File: src/rtl/decode_pkg.sv
// Shared constants, instruction field layout and decode helpers for the
// decode/issue stage.
package decode_pkg;

  localparam int DW   = 16;
  localparam int NREG = 8;
  localparam int AW   = 3;

  localparam logic [5:0] OP_NOP   = 6'b000000;
  localparam logic [5:0] OP_STORE = 6'b011111;

  typedef struct packed {
    logic          is_i;
    logic [5:0]    op;
    logic [AW-1:0] rd;
    logic [AW-1:0] rs;
    logic [AW-1:0] rt;
    logic [6:0]    imm7;
  } instr_f_t;

  // Both forms share op and rd positions; bit 15 is not part of the opcode.
  function automatic instr_f_t decode_fields(input logic [15:0] instr);
    instr_f_t f;
    f.is_i = instr[15];
    f.op   = {1'b0, instr[14:10]};
    f.rd   = instr[9:7];
    f.rs   = instr[6:4];
    f.rt   = instr[3:1];
    f.imm7 = instr[6:0];
    return f;
  endfunction

  function automatic logic [DW-1:0] sext7(input logic [6:0] imm);
    return {{(DW-7){imm[6]}}, imm};
  endfunction

  function automatic logic writes_rd(input logic [5:0] op);
    return (op != OP_NOP) && (op != OP_STORE);
  endfunction

endpackage

File: src/rtl/decode_issue_if.sv
// Fetch-side, write-back and issue signals of the decode/issue stage.
import decode_pkg::*;

interface decode_issue_if;
  logic [15:0]   instr;
  logic          instr_valid;
  logic          instr_ready;
  logic          wb_en;
  logic [AW-1:0] wb_addr;
  logic [DW-1:0] wb_data;
  logic [DW-1:0] A;
  logic [DW-1:0] B;
  logic [5:0]    op_dec;
  logic [DW-1:0] data_in;
  logic          issue_valid;
  logic [AW-1:0] issue_rd;

  modport master (
    output instr, instr_valid, wb_en, wb_addr, wb_data,
    input  instr_ready, A, B, op_dec, data_in, issue_valid, issue_rd
  );

  modport slave (
    input  instr, instr_valid, wb_en, wb_addr, wb_data,
    output instr_ready, A, B, op_dec, data_in, issue_valid, issue_rd
  );
endinterface

File: src/rtl/regfile_bypass.sv
// 8x16 register file with three combinational read ports, one write port,
// write-back bypass onto reads, and R0 hardwired to zero.
import decode_pkg::*;

module regfile_bypass (
    input  logic          clk,
    input  logic          reset,
    input  logic          we,
    input  logic [AW-1:0] waddr,
    input  logic [DW-1:0] wdata,
    input  logic [AW-1:0] ra_a,
    input  logic [AW-1:0] ra_b,
    input  logic [AW-1:0] ra_c,
    output logic [DW-1:0] rd_a,
    output logic [DW-1:0] rd_b,
    output logic [DW-1:0] rd_c
);

    logic [DW-1:0] regs [NREG];
    logic          wr_live;

    assign wr_live = we && (waddr != '0);

    // NOTE: the file must clear on reset, so every entry sits on the async
    // reset; a memory without that requirement would stay reset-free.
    always_ff @(posedge clk or negedge reset) begin
        if (!reset) begin
            for (int i = 0; i < NREG; i++) regs[i] <= '0;
        end else if (wr_live) begin
            regs[waddr] <= wdata;
        end
    end

    function automatic logic [DW-1:0] read_port(input logic [AW-1:0] ra);
        if (ra == '0)                  return '0;
        if (wr_live && (ra == waddr))  return wdata;
        return regs[ra];
    endfunction

    assign rd_a = read_port(ra_a);
    assign rd_b = read_port(ra_b);
    assign rd_c = read_port(ra_c);

endmodule

File: src/rtl/decode_issue.sv
// Decode/operand-fetch stage: pending-write scoreboard, hazard stall and
// registered issue of operands to ExeBlock.
import decode_pkg::*;

module decode_issue (
    input logic            clk,
    input logic            reset,
    decode_issue_if.slave  bus
);

    instr_f_t      f;
    logic          wr_op;
    logic          accept;
    logic          hazard;
    logic [AW-1:0] ra_a;
    logic [DW-1:0] rd_a, rd_b, rd_c;
    logic [DW-1:0] opnd_b;
    logic [NREG-1:0] pending, wb_clr, busy, set_vec;

    assign f      = decode_fields(bus.instr);
    assign wr_op  = writes_rd(f.op);
    assign ra_a   = f.is_i ? f.rd : f.rs;
    assign opnd_b = f.is_i ? sext7(f.imm7) : rd_b;

    regfile_bypass u_rf (
        .clk   (clk),
        .reset (reset),
        .we    (bus.wb_en),
        .waddr (bus.wb_addr),
        .wdata (bus.wb_data),
        .ra_a  (ra_a),
        .ra_b  (f.rt),
        .ra_c  (f.rd),
        .rd_a  (rd_a),
        .rd_b  (rd_b),
        .rd_c  (rd_c)
    );

    // NOTE: every signal written here gets a default first, so no path
    // leaves a value unassigned and no latch is inferred.
    always_comb begin
        wb_clr  = '0;
        set_vec = '0;
        if (bus.wb_en && (bus.wb_addr != '0)) wb_clr[bus.wb_addr] = 1'b1;
        if (accept && wr_op && (f.rd != '0))  set_vec[f.rd] = 1'b1;
    end

    // A write-back landing this cycle releases its register immediately.
    assign busy = pending & ~wb_clr;

    always_comb begin
        hazard = busy[f.rd] && (wr_op || f.is_i || (f.op == OP_STORE));
        if (!f.is_i) hazard = hazard || busy[f.rs] || busy[f.rt];
    end

    assign bus.instr_ready = !hazard;
    assign accept          = bus.instr_valid && bus.instr_ready;

    // NOTE: state registers use non-blocking assignments so every flop
    // samples pre-edge values regardless of statement order.
    always_ff @(posedge clk or negedge reset) begin
        if (!reset) begin
            pending <= '0;
        end else begin
            // Set after clear: a new owner wins over a retiring write.
            pending <= (pending & ~wb_clr) | set_vec;
        end
    end

    always_ff @(posedge clk or negedge reset) begin
        if (!reset) begin
            bus.A           <= '0;
            bus.B           <= '0;
            bus.data_in     <= '0;
            bus.op_dec      <= OP_NOP;
            bus.issue_valid <= 1'b0;
            bus.issue_rd    <= '0;
        end else if (accept) begin
            bus.A           <= rd_a;
            bus.B           <= opnd_b;
            bus.data_in     <= rd_c;
            bus.op_dec      <= f.op;
            bus.issue_valid <= 1'b1;
            bus.issue_rd    <= f.rd;
        end else begin
            bus.op_dec      <= OP_NOP;
            bus.issue_valid <= 1'b0;
        end
    end

endmodule

File: src/flat_wrapper.sv
// flat-port wrapper written by rule: the top's interface ports become plain ports
module decode_issue_flat 
  (clk, reset, bus_instr, bus_instr_valid, bus_wb_en, bus_wb_addr, bus_wb_data, bus_instr_ready, bus_A, bus_B, bus_op_dec, bus_data_in, bus_issue_valid, bus_issue_rd);
  decode_issue_if bus_i ();
  input logic clk;
  input logic reset;
  input wire logic [$bits(bus_i.instr)-1:0] bus_instr;
  input wire logic [$bits(bus_i.instr_valid)-1:0] bus_instr_valid;
  input wire logic [$bits(bus_i.wb_en)-1:0] bus_wb_en;
  input wire logic [$bits(bus_i.wb_addr)-1:0] bus_wb_addr;
  input wire logic [$bits(bus_i.wb_data)-1:0] bus_wb_data;
  output wire logic [$bits(bus_i.instr_ready)-1:0] bus_instr_ready;
  output wire logic [$bits(bus_i.A)-1:0] bus_A;
  output wire logic [$bits(bus_i.B)-1:0] bus_B;
  output wire logic [$bits(bus_i.op_dec)-1:0] bus_op_dec;
  output wire logic [$bits(bus_i.data_in)-1:0] bus_data_in;
  output wire logic [$bits(bus_i.issue_valid)-1:0] bus_issue_valid;
  output wire logic [$bits(bus_i.issue_rd)-1:0] bus_issue_rd;
  assign bus_i.instr = bus_instr;
  assign bus_i.instr_valid = bus_instr_valid;
  assign bus_i.wb_en = bus_wb_en;
  assign bus_i.wb_addr = bus_wb_addr;
  assign bus_i.wb_data = bus_wb_data;
  assign bus_instr_ready = bus_i.instr_ready;
  assign bus_A = bus_i.A;
  assign bus_B = bus_i.B;
  assign bus_op_dec = bus_i.op_dec;
  assign bus_data_in = bus_i.data_in;
  assign bus_issue_valid = bus_i.issue_valid;
  assign bus_issue_rd = bus_i.issue_rd;
  decode_issue u_core (.clk(clk), .reset(reset), .bus(bus_i));
endmodule
File: config.mk
export PLATFORM = ihp-sg13g2
export DESIGN_NAME = decode_issue_flat
export DESIGN_NICKNAME = d
export VERILOG_FILES = /design/src/rtl/decode_pkg.sv /design/src/rtl/decode_issue_if.sv /design/src/rtl/regfile_bypass.sv /design/src/rtl/decode_issue.sv /design/src/flat_wrapper.sv
export SDC_FILE = /design/constraint.sdc
export NUM_CORES = 1
export LEC_CHECK = 0
export BUFFER_PORTS_ARGS = -buffer_cell sg13g2_buf_1
export CAP_MARGIN = 15
export CORE_UTILIZATION = 30
export CTS_BUF_LIST = sg13g2_buf_4
export DETAILED_ROUTE_END_ITERATION = 12
export SLEW_MARGIN = 20
export SYNTH_ARGS = -nofsm -noshare
export SYNTH_HDL_FRONTEND = slang
export SYNTH_HIERARCHICAL = 1
export SYNTH_SLANG_ARGS = --single-unit
File: constraint.sdc
create_clock -name clk -period 2.85 [get_ports clk]
set_clock_uncertainty 0.2 [all_clocks]
set_input_delay 0.855 -clock clk [delete_from_list [all_inputs] [get_ports clk]]
set_output_delay 0.855 -clock clk [all_outputs]
set_load 0.005 [all_outputs]
# [Word level (Yosys, flattened, before mapping)]
# Cells that the tools add are included.
[word_totals] ff_bits=193 input_bits=39 output_inout_bits=59 word_cells=111
[op_classes] order_cmp=11 eq_ne=5 mux=50 n_bitwise=7 n_reduce_logical=23
[ops] cell="$mux W16" count=20
[ops] cell="$bmux W16 S3" count=3
[ops] cell="$bwmux W128" count=1
[ops] cell="$demux W16 S3" count=1
[ops] cell="$ge A4 B4 Y1 const B" count=4
[ops] cell="$lt A3 B4 Y1 const B" count=4
[ops] cell="$mux W1" count=16
[ops] cell="$mux W8" count=2
[ops] cell="$not A3 Y4" count=4
[ops] cell="$logic_and A1 B1 Y1" count=12
[ops] cell="$bmux W1 S3" count=3
[ops] cell="$eq A3 B3 Y1" count=3
[ops] cell="$logic_not A3 Y1" count=3
[ops] cell="$and A8 B8 Y8" count=1
[ops] cell="$not A8 Y8" count=1
[ops] cell="$or A8 B8 Y8" count=1
[ops] cell="$demux W1 S3" count=2
[ops] cell="$ge A3 B1 Y1 const B" count=2
[ops] cell="$reduce_bool A3 Y1" count=2
[ops] cell="$reduce_bool A6 Y1" count=1
[ops] cell="$eq A5 B5 Y1 const B" count=1
[ops] cell="$mux W5" count=1
[ops] cell="$ne A5 B5 Y1 const B" count=1
[ops] cell="$logic_or A1 B1 Y1" count=4
[ops] cell="3 further kinds" count=3

# [Logic depth before layout (Yosys ltp)]
# Gate-level depths: netlist of the first run.
[logic_depth] depth_word=19 ltp_mapped=13 ltp_nobuf=8

# [Modules after synthesis]
# Netlist of the first run, hierarchy kept.
[by_module_without_submodules] module="regfile_bypass" n_inst=1 cells_each=669 area_each_um2=13778.2 seq_area_each_um2=5486.7
[by_module_without_submodules] module="decode_issue" n_inst=1 cells_each=267 area_each_um2=5597.3 seq_area_each_um2=3135.3

# [Worst setup path before layout of the first run]
# OpenSTA, ideal clock, no wires.
[synth_path] kind="input to output" from="input bus_wb_en" to="output bus_instr_ready" t_arrival_ns=1.637 required_time_ns=1.795 path_slack_ns=0.158 cell_stages=7 n_path_buf=0 path_cell_list="nor2b_2 a21oi_1 nor2b_1 nor4_1 and3_1 o21ai_1 inv_1"
[synth_via] elab_chain_cells=11 elab_cells_between_ends=15 classes_between="mux (8); bitwise (2); reduce/logical (5)"
[synth_lines] item="start, declared" line="flat_wrapper.sv:9" text="input wire logic [$bits(bus_i.wb_en)-1:0] bus_wb_en;"
[synth_lines] item="$logic_and A1 B1 Y1 *" line="decode_issue.sv:44" text="if (bus.wb_en && (bus.wb_addr != '0)) wb_clr[bus.wb_addr] = 1'b1;"
[synth_lines] item="$mux W8 *" line="decode_issue.sv:44"
[synth_lines] item="$not A8 Y8 *" line="decode_issue.sv:49" text="assign busy = pending & ~wb_clr;"
[synth_lines] item="$and A8 B8 Y8 *" line="decode_issue.sv:49"
[synth_lines] item="$bmux W1 S3" line="decode_issue.sv:52" text="hazard = busy[f.rd] && (wr_op || f.is_i || (f.op == OP_STORE));"
[synth_lines] item="$mux W1 (not written as such)" line="decode_issue.sv:52"
[synth_lines] item="$logic_and A1 B1 Y1" line="decode_issue.sv:52"
[synth_lines] item="$logic_or A1 B1 Y1 (2 in a row)" line="decode_issue.sv:53" text="if (!f.is_i) hazard = hazard || busy[f.rs] || busy[f.rt];"
[synth_lines] item="$mux W1 *" line="decode_issue.sv:53"
[synth_lines] item="$logic_not A1 Y1 *" line="decode_issue.sv:56" text="assign bus.instr_ready = !hazard;"
[synth_lines] item="end, declared" line="flat_wrapper.sv:12" text="output wire logic [$bits(bus_i.instr_ready)-1:0] bus_instr_ready;"
# Mark *: on every way between the ends. The rest lies on a longest branch, timed or not. The select of a mux whose other input is x is not followed.

# [Worst setup path in the final report of the first run]
[layout_path] from="input bus_wb_addr[1]" to="output bus_instr_ready"
[layout_via] elab_chain_cells=14 elab_cells_between_ends=21 classes_between="order compare (2); mux (10); bitwise (2); reduce/logical (7)"
[layout_lines] item="start, declared" line="flat_wrapper.sv:10" text="input wire logic [$bits(bus_i.wb_addr)-1:0] bus_wb_addr;"
[layout_lines] item="$lt A3 B4 Y1 (not written as such) / $ge A3 B1 Y1 (equally long branches)" line="decode_issue.sv:44"
[layout_lines] item="$logic_and A1 B1 Y1 (not written as such)" line="decode_issue.sv:44"
[layout_lines] item="$mux W1 (not written as such)" line="decode_issue.sv:44"
[layout_lines] item="$demux W1 S3" line="decode_issue.sv:44"
[layout_lines] item="$mux W8 *" line="decode_issue.sv:44"
[layout_lines] item="$not A8 Y8 *" line="decode_issue.sv:49"
[layout_lines] item="$and A8 B8 Y8 *" line="decode_issue.sv:49"
[layout_lines] item="$bmux W1 S3" line="decode_issue.sv:52"
[layout_lines] item="$mux W1 (not written as such)" line="decode_issue.sv:52"
[layout_lines] item="$logic_and A1 B1 Y1" line="decode_issue.sv:52"
[layout_lines] item="$logic_or A1 B1 Y1 (2 in a row)" line="decode_issue.sv:53"
[layout_lines] item="$mux W1 *" line="decode_issue.sv:53"
[layout_lines] item="$logic_not A1 Y1 *" line="decode_issue.sv:56"
# Marks and branches as above.

==> results of run 1 <==
[cell usage in the layout (no fill, tap or decap), types with 5 or more instances in the layout]
cell type,Yosys,layout
inv_1,29,45
mux4_1,34,34
mux2_2,9,9
nand2_1,58,57
dfrbpq_1,176,176
buf_1,32,264
buf_8,10,16
and2_1,11,10
nor2b_1,14,12
nand4_1,7,7
nor2b_2,3,5
buf_2,26,27
a22oi_1,60,60
a21oi_1,29,29
buf_4,25,62
nor2_1,30,30
nand3_1,9,9
mux2_1,270,270
o21ai_1,55,55
xnor2_1,6,6
a221oi_1,5,5
[report_power, final]
group	switching (mW)	total [mW]	internal [mW]
registers	0.369	4.63	4.26
clock network	0.622	1.27	0.646
logic	0.686	1.67	0.985
[metal layers]
metal / part of all wire [%] / GRT usage [%] / vias up
Metal5: 0 / 0 / -
Metal4: 4.1 / 0.214 / 0
Metal3: 45 / 11.0 / 243
Metal2: 51 / 16.9 / 3967
Metal1: - / - / 4147
[state kept, by name, indices dropped and copies added (netlist names)]
register / cells
u_core/bus.issue_rd: 3
u_core/u_rf/regs: 112
u_core/pending: 7
u_core/bus.issue_valid: 1
u_core/bus.B: 16
u_core/bus.A: 16
u_core/bus.op_dec: 5
u_core/bus.data_in: 16
[path summary, 6_finish.rpt]
check                                        from                    to  slack, ns  cells past startpoint
worst max-delay path               bus_wb_addr[1]       bus_instr_ready      -0.04                     10
worst min-delay path             u_core/bus.A[14]      u_core/bus.A[14]       0.12                      1
worst max register to register  u_core/pending[4]      u_core/bus.A[12]       0.63                     20
worst min register to register   u_core/bus.A[14]      u_core/bus.A[14]       0.12                      1
max in group asynchronous                   reset       u_core/bus.B[6]       1.18                      4
min in group asynchronous                   reset  u_core/u_rf/regs[25]       0.78                      2
[cells in the mapped netlist, types with 3 or more instances]
| cell | number |
|---|---|
| a21o_1 | 3 |
| a21oi_1 | 29 |
| a21oi_2 | 3 |
| a221oi_1 | 5 |
| a22oi_1 | 60 |
| and2_1 | 11 |
| and3_1 | 3 |
| buf_1 | 32 |
| buf_2 | 26 |
| buf_4 | 25 |
| buf_8 | 10 |
| dfrbpq_1 | 176 |
| inv_1 | 29 |
| mux2_1 | 270 |
| mux2_2 | 9 |
| mux4_1 | 34 |
| nand2_1 | 58 |
| nand2b_1 | 4 |
| nand3_1 | 9 |
| nand4_1 | 7 |
| nor2_1 | 30 |
| nor2b_1 | 14 |
| nor2b_2 | 3 |
| nor3_1 | 4 |
| nor4_1 | 5 |
| o21ai_1 | 55 |
| xnor2_1 | 6 |
[metrics by stage]
step | area [µm²] | cells
floorplan | 19400 | 936
global placement | 20700 | 1140
detailed placement | 20700 | 1140
CTS | 21700 | 1221
global route | 21900 | 1228
finish | 21900 | 1228
[worst register-to-register path: stages, from the launching register on]
cell and delay (ns):
dfrbpq_1 0.19, inv_1 0.04, a21o_1 0.11, nor4_2 0.06, nor4_2 0.16, buf_1 0.11, buf_2 0.07, buf_1 0.06
buf_1 0.07, buf_1 0.06, buf_1 0.06, buf_1 0.06, buf_1 0.06, buf_1 0.06, buf_1 0.06, nand3_1 0.08
a21oi_2 0.15, buf_8 0.13, buf_8 0.08, buf_8 0.08, mux2_1 0.16
[kinds of logic (layout without fill, tap and decap cells)]
kind of cell	count (synthesis)	count (layout)	synth area share, %
buffers and inverters	124	416	6.79
other	1	1	0.0375
DFF	176	176	44.5
muxes	313	313	32.9
xor gates and xnor gates	7	7	0.524
and+or+nand+nor	160	160	7.16
AOI/OAI and AO/OA	155	155	8.09
[layout make-up]
type	instances	area, µm²
Timing Repair Buffer	322	2820
Inverter	29	158
Clock inverter	16	87.1
Clock buffer	49	711
Sequential cell	176	8620
Fill cell	4002	41300
Tie cell	1	7.26
Multi-Input combinational cell	635	9490
[what timing repair did]
action	4_1_cts	5_1_grt
resized for setup	15	21
pin swaps	9	9
setup endpoints to repair	1	51
setup buffers	16	9
gates cloned	0	0
==> impl_metrics.tcl, run 1 <==
set metrics [dict create \
    drt_iter0_drc 503 \
    synth_seq_cells 176 \
    wl_metal3_mm 19.9 \
    area_growth_syn_to_layout_pct 13.0 \
    grt_max_degree 17 \
    maxCapViolCount 0 \
    drc 0 \
    grtUsageTotal_pct 6.88 \
    endpoint_kind "primary output" \
    period_share_pct 102 \
    dr_wl_metal4_mm 1.82 \
    initial_core_util_pct 30.6 \
    place_ws_ns -0.113 \
    relSlewSlack_pct 75.5 \
    grt_pass1_vias 8812 \
    timing.hold.ws_ns 0.116 \
    crit_path_cell_trace "buf_16, nand3_1, buf_2, o21ai_1, nor3_2, o21ai_1, and3_1, o21ai_1, inv_1, buf_2" \
    die_y_um 289 \
    path_buf_inv 4 \
    setup_slack_ns -0.0429 \
    cts-root-buf "buf_4" \
    io_buffers 96 \
    postRouteAntennaNets 0 \
    cts_buffers 49 \
    num_antenna_cells 0 \
    die_area_um2 83600 \
    power_density_nw_per_um2 346 \
    wl_metal2_mm 22.2 \
    crit_required_ns 1.80 \
    violations "max-fanout violations, negative setup slack" \
    cp_slowest_cell "o21ai_1" \
    grt_setup_unrepaired "true" \
    yosysTopAreaCellShare_pct 44.5 \
    nets 1253 \
    wl_mm 43.9 \
    drv_slew 0 \
    yosys.area.top_type "dfrbpq_1" \
    cts_sinks 176 \
    taps 0 \
    routed_via_density 6.81 \
    drt-pass1-iter-count 5 \
    crit_fanout 4 \
    wl_per_cell_um 35.7 \
    path_delay_family "compound AO/OA/AOI/OAI gates" \
    rows 66 \
    holdCritPathClass "flip-flop to flip-flop" \
    critPathMaxStageDelay_ns 0.16 \
    clkLatencyLatePin_ns 0.41 \
    cts_hold_buffers 0 \
    antenna_found_initial 0 \
    vias 8357 \
    grt_overflow 0 \
    core_um2 63200 \
    drv_fanout 1 \
    synth_fp_nets 975 \
    synth-warning-count 5 \
    ys_seq_area_share_pct 44.5 \
    clock_tree.buffer_depth 3 \
    synth_area_um2 19400 \
    grt_pass1_wl_mm 66.8 \
    timing_hold_violations_final 0 \
    outcome "finished, violations left" \
    avgSynthCellArea_um2 20.7 \
    ir_drop_mv 4.16 \
    clkTransAtPathRegs_ns 0.04 \
    die_x_um 289 \
    power_mw 7.57 \
    crit_arrival_ns 1.84 \
    static-leakage-power_nw 2710 \
    yosysUniqueCellTypes 38 \
    place_congestion 0.512 \
    path_common_cell "o21ai_1" \
    pin_count 98 \
    setup_viol 1 \
    fin_tns_setup_ns -0.0429 \
    ys.flop_type "dfrbpq_1" \
    fin_util_pct 34.6 \
    syn-instance-count 936 \
    hpwl_mm 34.3 \
    tightest_slew_ns 0.615 \
    min_period_ns 2.89 \
    h-tree-depth 5 \
    cts_tree "built" \
    ys_top_cells_by_area "dfrbpq_1 (44%), mux2_1 (25%), mux4_1 (6.7%)" \
    layout-drive-gt1-share_pct 10.9 \
    fmaxAchievable_mhz 346 \
    start_kind "input pin" \
    critPathKind "input pin to primary output" \
]
No activity file was read; power rests on OpenSTA's default activity.
==> inputs of run 2 (changes only) <==
--- a/config.mk
+++ b/config.mk
@@ -7,7 +7,7 @@
 export LEC_CHECK = 0
 export BUFFER_PORTS_ARGS = -buffer_cell sg13g2_buf_1
 export CAP_MARGIN = 15
-export CORE_UTILIZATION = 30
+export CORE_UTILIZATION = 45
 export CTS_BUF_LIST = sg13g2_buf_4
 export DETAILED_ROUTE_END_ITERATION = 12
 export SLEW_MARGIN = 20
==> constraint.sdc (replaced) <==
create_clock -name clk -period 2.9 [get_ports clk]
set_clock_uncertainty 0.2 [all_clocks]
set_input_delay 0.87 -clock clk [delete_from_list [all_inputs] [get_ports clk]]
set_output_delay 0.87 -clock clk [all_outputs]
set_load 0.005 [all_outputs]
==> run 2 against run 1 <==
  * The flow finishes with violations (max-fanout violations)
  * Sequential cell count stayed put
  * Design area shrank 2.2%
  * Register-to-register slack better by 0.52 ns
  * Sequential share of layout area is 0.90 points higher
  * Worst setup slack improved by 0.047 ns
  * Largest cell class unchanged
==> impl_metrics.tcl, run 2 (synthesis gave the netlist of run 1 again) <==
set metrics [dict create \
    outcome "finished, violations left" \
    violations "max-fanout violations" \
    drc 0 \
    cts_buffers 49 \
    rows 54 \
    cp_num_cells 9 \
    timing_hold_violations_final 0 \
    crit_arrival_ns 1.83 \
    die_y_um 243 \
    cts_hold_buffers 0 \
    fmaxAchievable_mhz 345 \
    place_ws_ns -0.0234 \
    final_common_cell "mux2_1" \
    grt_overflow 0 \
    path_buf_inv 4 \
    vias 8121 \
    hp-start "u_core/bus.B[12]" \
    cts_tree "built" \
    die_area_um2 58800 \
    path_delay_family "simple AND/OR/NAND/NOR gates" \
    grt_max_degree 17 \
    pin_count 98 \
    clock_tree.buffer_depth 3 \
    routed_via_density 6.84 \
    drt-pass1-iter-count 5 \
    postRouteAntennaNets 0 \
    crit_fanout 6 \
    worstRegToRegCells 10 \
    crit_path_cell_trace "buf_1, buf_1, nand4_1, nor2b_1, nor4_2, and3_1, o21ai_1, inv_1, buf_2" \
    clkLatencyLatePin_ns 0.40 \
    h-tree-depth 5 \
    start_kind "input pin" \
    core_um2 42200 \
    nets 1213 \
    grtUsageTotal_pct 9.40 \
    maxCapViolCount 0 \
    min_path_cells 1 \
    relSlewSlack_pct 83.1 \
    power_mw 7.37 \
    grt_setup_unrepaired "true" \
    critPathKind "input pin to primary output" \
    cts_sinks 176 \
    io_buffers 96 \
    crit_start "bus_instr[1]" \
    drt_iter0_drc 409 \
    layout-drive-gt1-share_pct 9.93 \
    endpoint_kind "primary output" \
    initial_core_util_pct 45.9 \
    hpwl_mm 31.5 \
    critPathMaxStageDelay_ns 0.16 \
    antenna_found_initial 0 \
    clkTransAtPathRegs_ns 0.04 \
    drv_slew 0 \
    largest_reg_flops 112 \
    setup_slack_ns 0.00389 \
    period_share_pct 99.9 \
    cts-root-buf "buf_4" \
    taps 0 \
    grt_pass1_vias 8576 \
    fin_cells 1188 \
    crit_required_ns 1.83 \
    power_density_nw_per_um2 344 \
    min_period_ns 2.90 \
    grt_pass1_wl_mm 63.1 \
    wl_per_cell_um 35.2 \
    dpl.cell_count 1118 \
    setup_viol 0 \
    final_cell_mix "mux2_1 (270), buf_1 (238), dfrbpq_1 (176), a22oi_1 (60), nand2_1 (57)" \
    wl_mm 41.8 \
    ir_drop_mv 5.33 \
    r2r_start "u_core/pending[4]" \
    tightest_slew_ns 0.423 \
    ff2ff_setup_slack_ns 1.15 \
    static-leakage-power_nw 1430 \
    die_x_um 243 \
    area_growth_syn_to_layout_pct 10.5 \
    holdCritPathClass "flip-flop to flip-flop" \
    top_register "u_core/u_rf/regs" \
    drv_fanout 1 \
    cp_slowest_cell "nand4_1" \
    place_congestion 0.472 \
    path_common_cell "buf_1" \
    num_antenna_cells 0 \
]
-- run 2: cell types whose count changed in the layout (fill, tap and decap cells not counted), sizes merged --
cell and change:
buf -40
-- run 2: worst reg2reg max path, stage by stage (launching register included) --
cell and delay (ns):
dfrbpq_1 0.19, inv_1 0.03, a21o_1 0.10, nor4_2 0.06, nor4_2 0.16, buf_1 0.10
nand3_1 0.09, a21oi_2 0.14, buf_8 0.13, buf_1 0.21, mux2_1 0.22
-- run 2: cell type report --
type | count | area [µm²]
Fill cell | 2363 | 20800
Multi-Input combinational cell | 635 | 9480
Sequential cell | 176 | 8620
Clock inverter | 16 | 87.1
Tie cell | 1 | 7.26
Clock buffer | 49 | 711
Inverter | 29 | 158
Timing Repair Buffer | 282 | 2340
-- run 2: where the power goes --
part	switching, mW	internal [mW]	total (mW)
registers	0.355	4.19	4.54
clock network	0.626	0.635	1.26
logic	0.632	0.930	1.56
-- run 2: repair_timing --
item                                    CTS  global route
setup buffers                             3             2
endpoints found under the setup margin    1             1
pin swaps                                 4             8
resized for setup                         4            18
-- run 2: metal layers --
layer / wire (µm) / track usage, % / vias to the layer above / part of all wire, %
Metal3: 20300 / 16.4 / 221 / 49
Metal4: 1390 / 0.0816 / 0 / 3.3
Metal1: - / - / 4076 / -
Metal2: 20100 / 21.6 / 3824 / 48
Metal5: 0 / 0 / - / 0
-- run 2: worst paths after layout --
check,to
hold / removal,u_core/bus.B[12]
setup / recovery,bus_instr_ready
hold reg to reg,u_core/bus.B[12]
min in group asynchronous,u_core/bus.A[5]
max in group asynchronous,u_core/bus.A[0]
setup reg to reg,u_core/bus.data_in[8]
-- run 2: stage by stage --
step	cell area (µm²)	hold slack, ns	setup TNS, ns	util (%)
after floorplan	19400	0.0808	0	-
after global placement	20400	0.108	-0.00148	48.3
after detailed placement	20400	0.109	-0.0234	48.3
after CTS	21200	0.121	0	50.2
after global routing	21400	0.131	-0.0557	50.7
final	21400	0.116	0	50.7
==> inputs of run 3 (changes only) <==
--- a/config.mk
+++ b/config.mk
@@ -5,7 +5,7 @@
 export SDC_FILE = /design/constraint.sdc
 export NUM_CORES = 1
 export LEC_CHECK = 0
-export BUFFER_PORTS_ARGS = -buffer_cell sg13g2_buf_1
+export BUFFER_PORTS_ARGS = -buffer_cell sg13g2_buf_2
 export CAP_MARGIN = 15
 export CORE_UTILIZATION = 45
 export CTS_BUF_LIST = sg13g2_buf_4
==> run 3 against run 2 <==
  * The run ends with max-fanout violations, negative setup slack unresolved
  * Sequential share of layout area fell by 0.17 points
  * Non-clock buffer count fell by 7
  * Design area rose by 0.42%
  * Via count rose by 0.91%
  * Critical path depth rose by 1
  * Total power rose by 1.1%
  * Worst setup slack got worse by 0.022 ns
  * Combinational power rose by 6%
  * Largest cell class unchanged
==> impl_metrics.tcl, run 3 (synthesis gave the netlist of run 1 again) <==
set metrics [dict create \
    critPathMaxStageDelay_ns 0.15 \
    violations "max-fanout violations, negative setup slack" \
    die_area_um2 58800 \
    relSlewSlack_pct 83.2 \
    drc 0 \
    grt_pass1_wl_mm 61.4 \
    hpwl_mm 30.8 \
    cts_hold_buffers 0 \
    start_kind "input pin" \
    hp-start "u_core/bus.data_in[13]" \
    taps 0 \
    place_congestion 0.479 \
    cts_tree "built" \
    crit_arrival_ns 1.85 \
    h-tree-depth 5 \
    min_period_ns 2.92 \
    final_common_cell "mux2_1" \
    largest_reg_flops 112 \
    setup_slack_ns -0.0184 \
    worstRegToRegCells 9 \
    core_um2 42200 \
    drt-pass1-iter-count 7 \
    drv_fanout 1 \
    clkTransAtPathRegs_ns 0.04 \
    crit_fanout 6 \
    holdCritPathClass "flip-flop to flip-flop" \
    wl_per_cell_um 34.8 \
    ir_drop_mv 3.86 \
    postRouteAntennaNets 0 \
    p_sw_share_pct 21.8 \
    p_int_mw 5.83 \
    clkLatencyLatePin_ns 0.40 \
    drt_iter0_drc 422 \
    cts_sinks 176 \
    rows 54 \
    dpl-instance-area_um2 20500 \
    seqPwrFrac_pct 60.8 \
    num_antenna_cells 0 \
    maxCapViolCount 0 \
    fin_util_pct 50.9 \
    antenna_found_initial 0 \
    min_path_cells 1 \
    power_mw 7.45 \
    crit_required_ns 1.83 \
    grt_overflow 0 \
    die_y_um 243 \
    period_share_pct 101 \
    timing_hold_violations_final 0 \
    tightest_slew_ns 0.421 \
    path_common_cell "buf_2" \
    grtUsageTotal_pct 9.07 \
    hold_path_end "u_core/bus.data_in[13]" \
    cts_buffers 49 \
    fmaxAchievable_mhz 343 \
    final_cell_mix "mux2_1 (270), dfrbpq_1 (176), buf_1 (145), buf_2 (119), a22oi_1 (60)" \
    crit_start "bus_wb_addr[0]" \
    nets 1206 \
    drv_slew 0 \
    die_x_um 243 \
    critPathKind "input pin to primary output" \
    power_density_nw_per_um2 346 \
    combinationalPowerShare_pct 22.1 \
    vias 8195 \
    crit_path_cell_trace "buf_2, buf_2, xor2_1, nor2_1, nor4_2, nor4_2, and3_1, o21ai_1, inv_1, buf_2" \
    area_growth_syn_to_layout_pct 10.9 \
    grt_max_degree 17 \
    cts-root-buf "buf_4" \
    final_area_um2 21500 \
    r2r_start "u_core/pending[6]" \
    power.switching_mw 1.62 \
    layout-drive-gt1-share_pct 17.1 \
    io_buffers 96 \
    p_clk_share_pct 17.1 \
    initial_core_util_pct 45.9 \
    clock_tree.buffer_depth 3 \
    setup_viol 1 \
    routed_via_density 6.94 \
    pin_count 98 \
    ff2ff_setup_slack_ns 1.06 \
    endpoint_kind "primary output" \
    reg2reg_to "u_core/bus.data_in[15]" \
    static-leakage-power_nw 1430 \
    final.fill_count 2343 \
    cp_slowest_cell "and3_1" \
    top_register "u_core/u_rf/regs" \
    grt_setup_unrepaired "true" \
    wl_mm 41.0 \
    outcome "finished, violations left" \
    grt_pass1_vias 8441 \
]
-- run 3: changes by cell type in the layout (fill, tap and decap cells not counted), sizes merged --
cell  delta
buf      -7
-- run 3: through the flow --
step	instances	hold slack (ns)	setup TNS (ns)	setup WS, ns
after floorplan	936	0.0808	0	0.178
after global placement	1111	0.109	0	0.0186
after detailed placement	1111	0.110	-0.00428	-0.00428
after CTS	1176	0.122	0	0.00366
after global routing	1181	0.129	-0.0567	-0.0567
final	1181	0.119	-0.0184	-0.0184
-- run 3: critical path, delay by kind of cell --
kind / cells / cell delay (ns)
and+or+nand+nor: 4 / 0.45
buffers and inverters: 4 / 0.33
xor gates and xnor gates: 1 / 0.11
AOI/OAI and AO/OA: 1 / 0.09
-- run 3: layer usage --
layer | up-vias | routed length (µm) | track usage, %
Metal5 | - | 24 | 0
Metal4 | 8 | 1410 | 0.0965
Metal3 | 243 | 19600 | 15.4
Metal2 | 3865 | 20100 | 21.3
Metal1 | 4079 | - | -
-- run 3: cell type report --
class                           instances  area [µm²]  share of cell area, %
Multi-Input combinational cell        635        9470                   44.1
Tie cell                                1        7.26                 0.0338
Clock buffer                           49         711                   3.31
Timing Repair Buffer                  275        2440                   11.3
Clock inverter                         16        87.1                  0.405
Inverter                               29         158                  0.734
Sequential cell                       176        8620                   40.1
-- run 3: timing repair --
| item | CTS | global route |
|---|---|---|
| resized for setup | 1 | 11 |
| endpoints found under the setup margin | 1 | 1 |
| pin swaps | 1 | 7 |
| endpoints found under the hold margin | 0 | 0 |
| setup buffers | 0 | 5 |
-- run 3: worst max-delay path by stage --
stage	to	slack, ns	depth (start not counted)
final	bus_instr_ready	-0.02	10
after global routing	bus_instr_ready	-0.06	10
after CTS	bus_instr_ready	0.004	9
after detailed placement	bus_instr_ready	-0.004	9
after global placement	bus_instr_ready	0.02	9
after floorplan	bus_instr_ready	0.18	7
-- run 3: power groups by stage --
stage / Combinational, mW / Clock [mW] / Sequential, mW
final: 1.65 / 1.27 / 4.53
after floorplan: 1.10 / 0 / 4.46
after global routing: 1.79 / 1.38 / 4.60
after CTS: 1.65 / 1.28 / 4.53
after global placement: 1.62 / 0 / 4.57
after detailed placement: 1.63 / 0 / 4.57
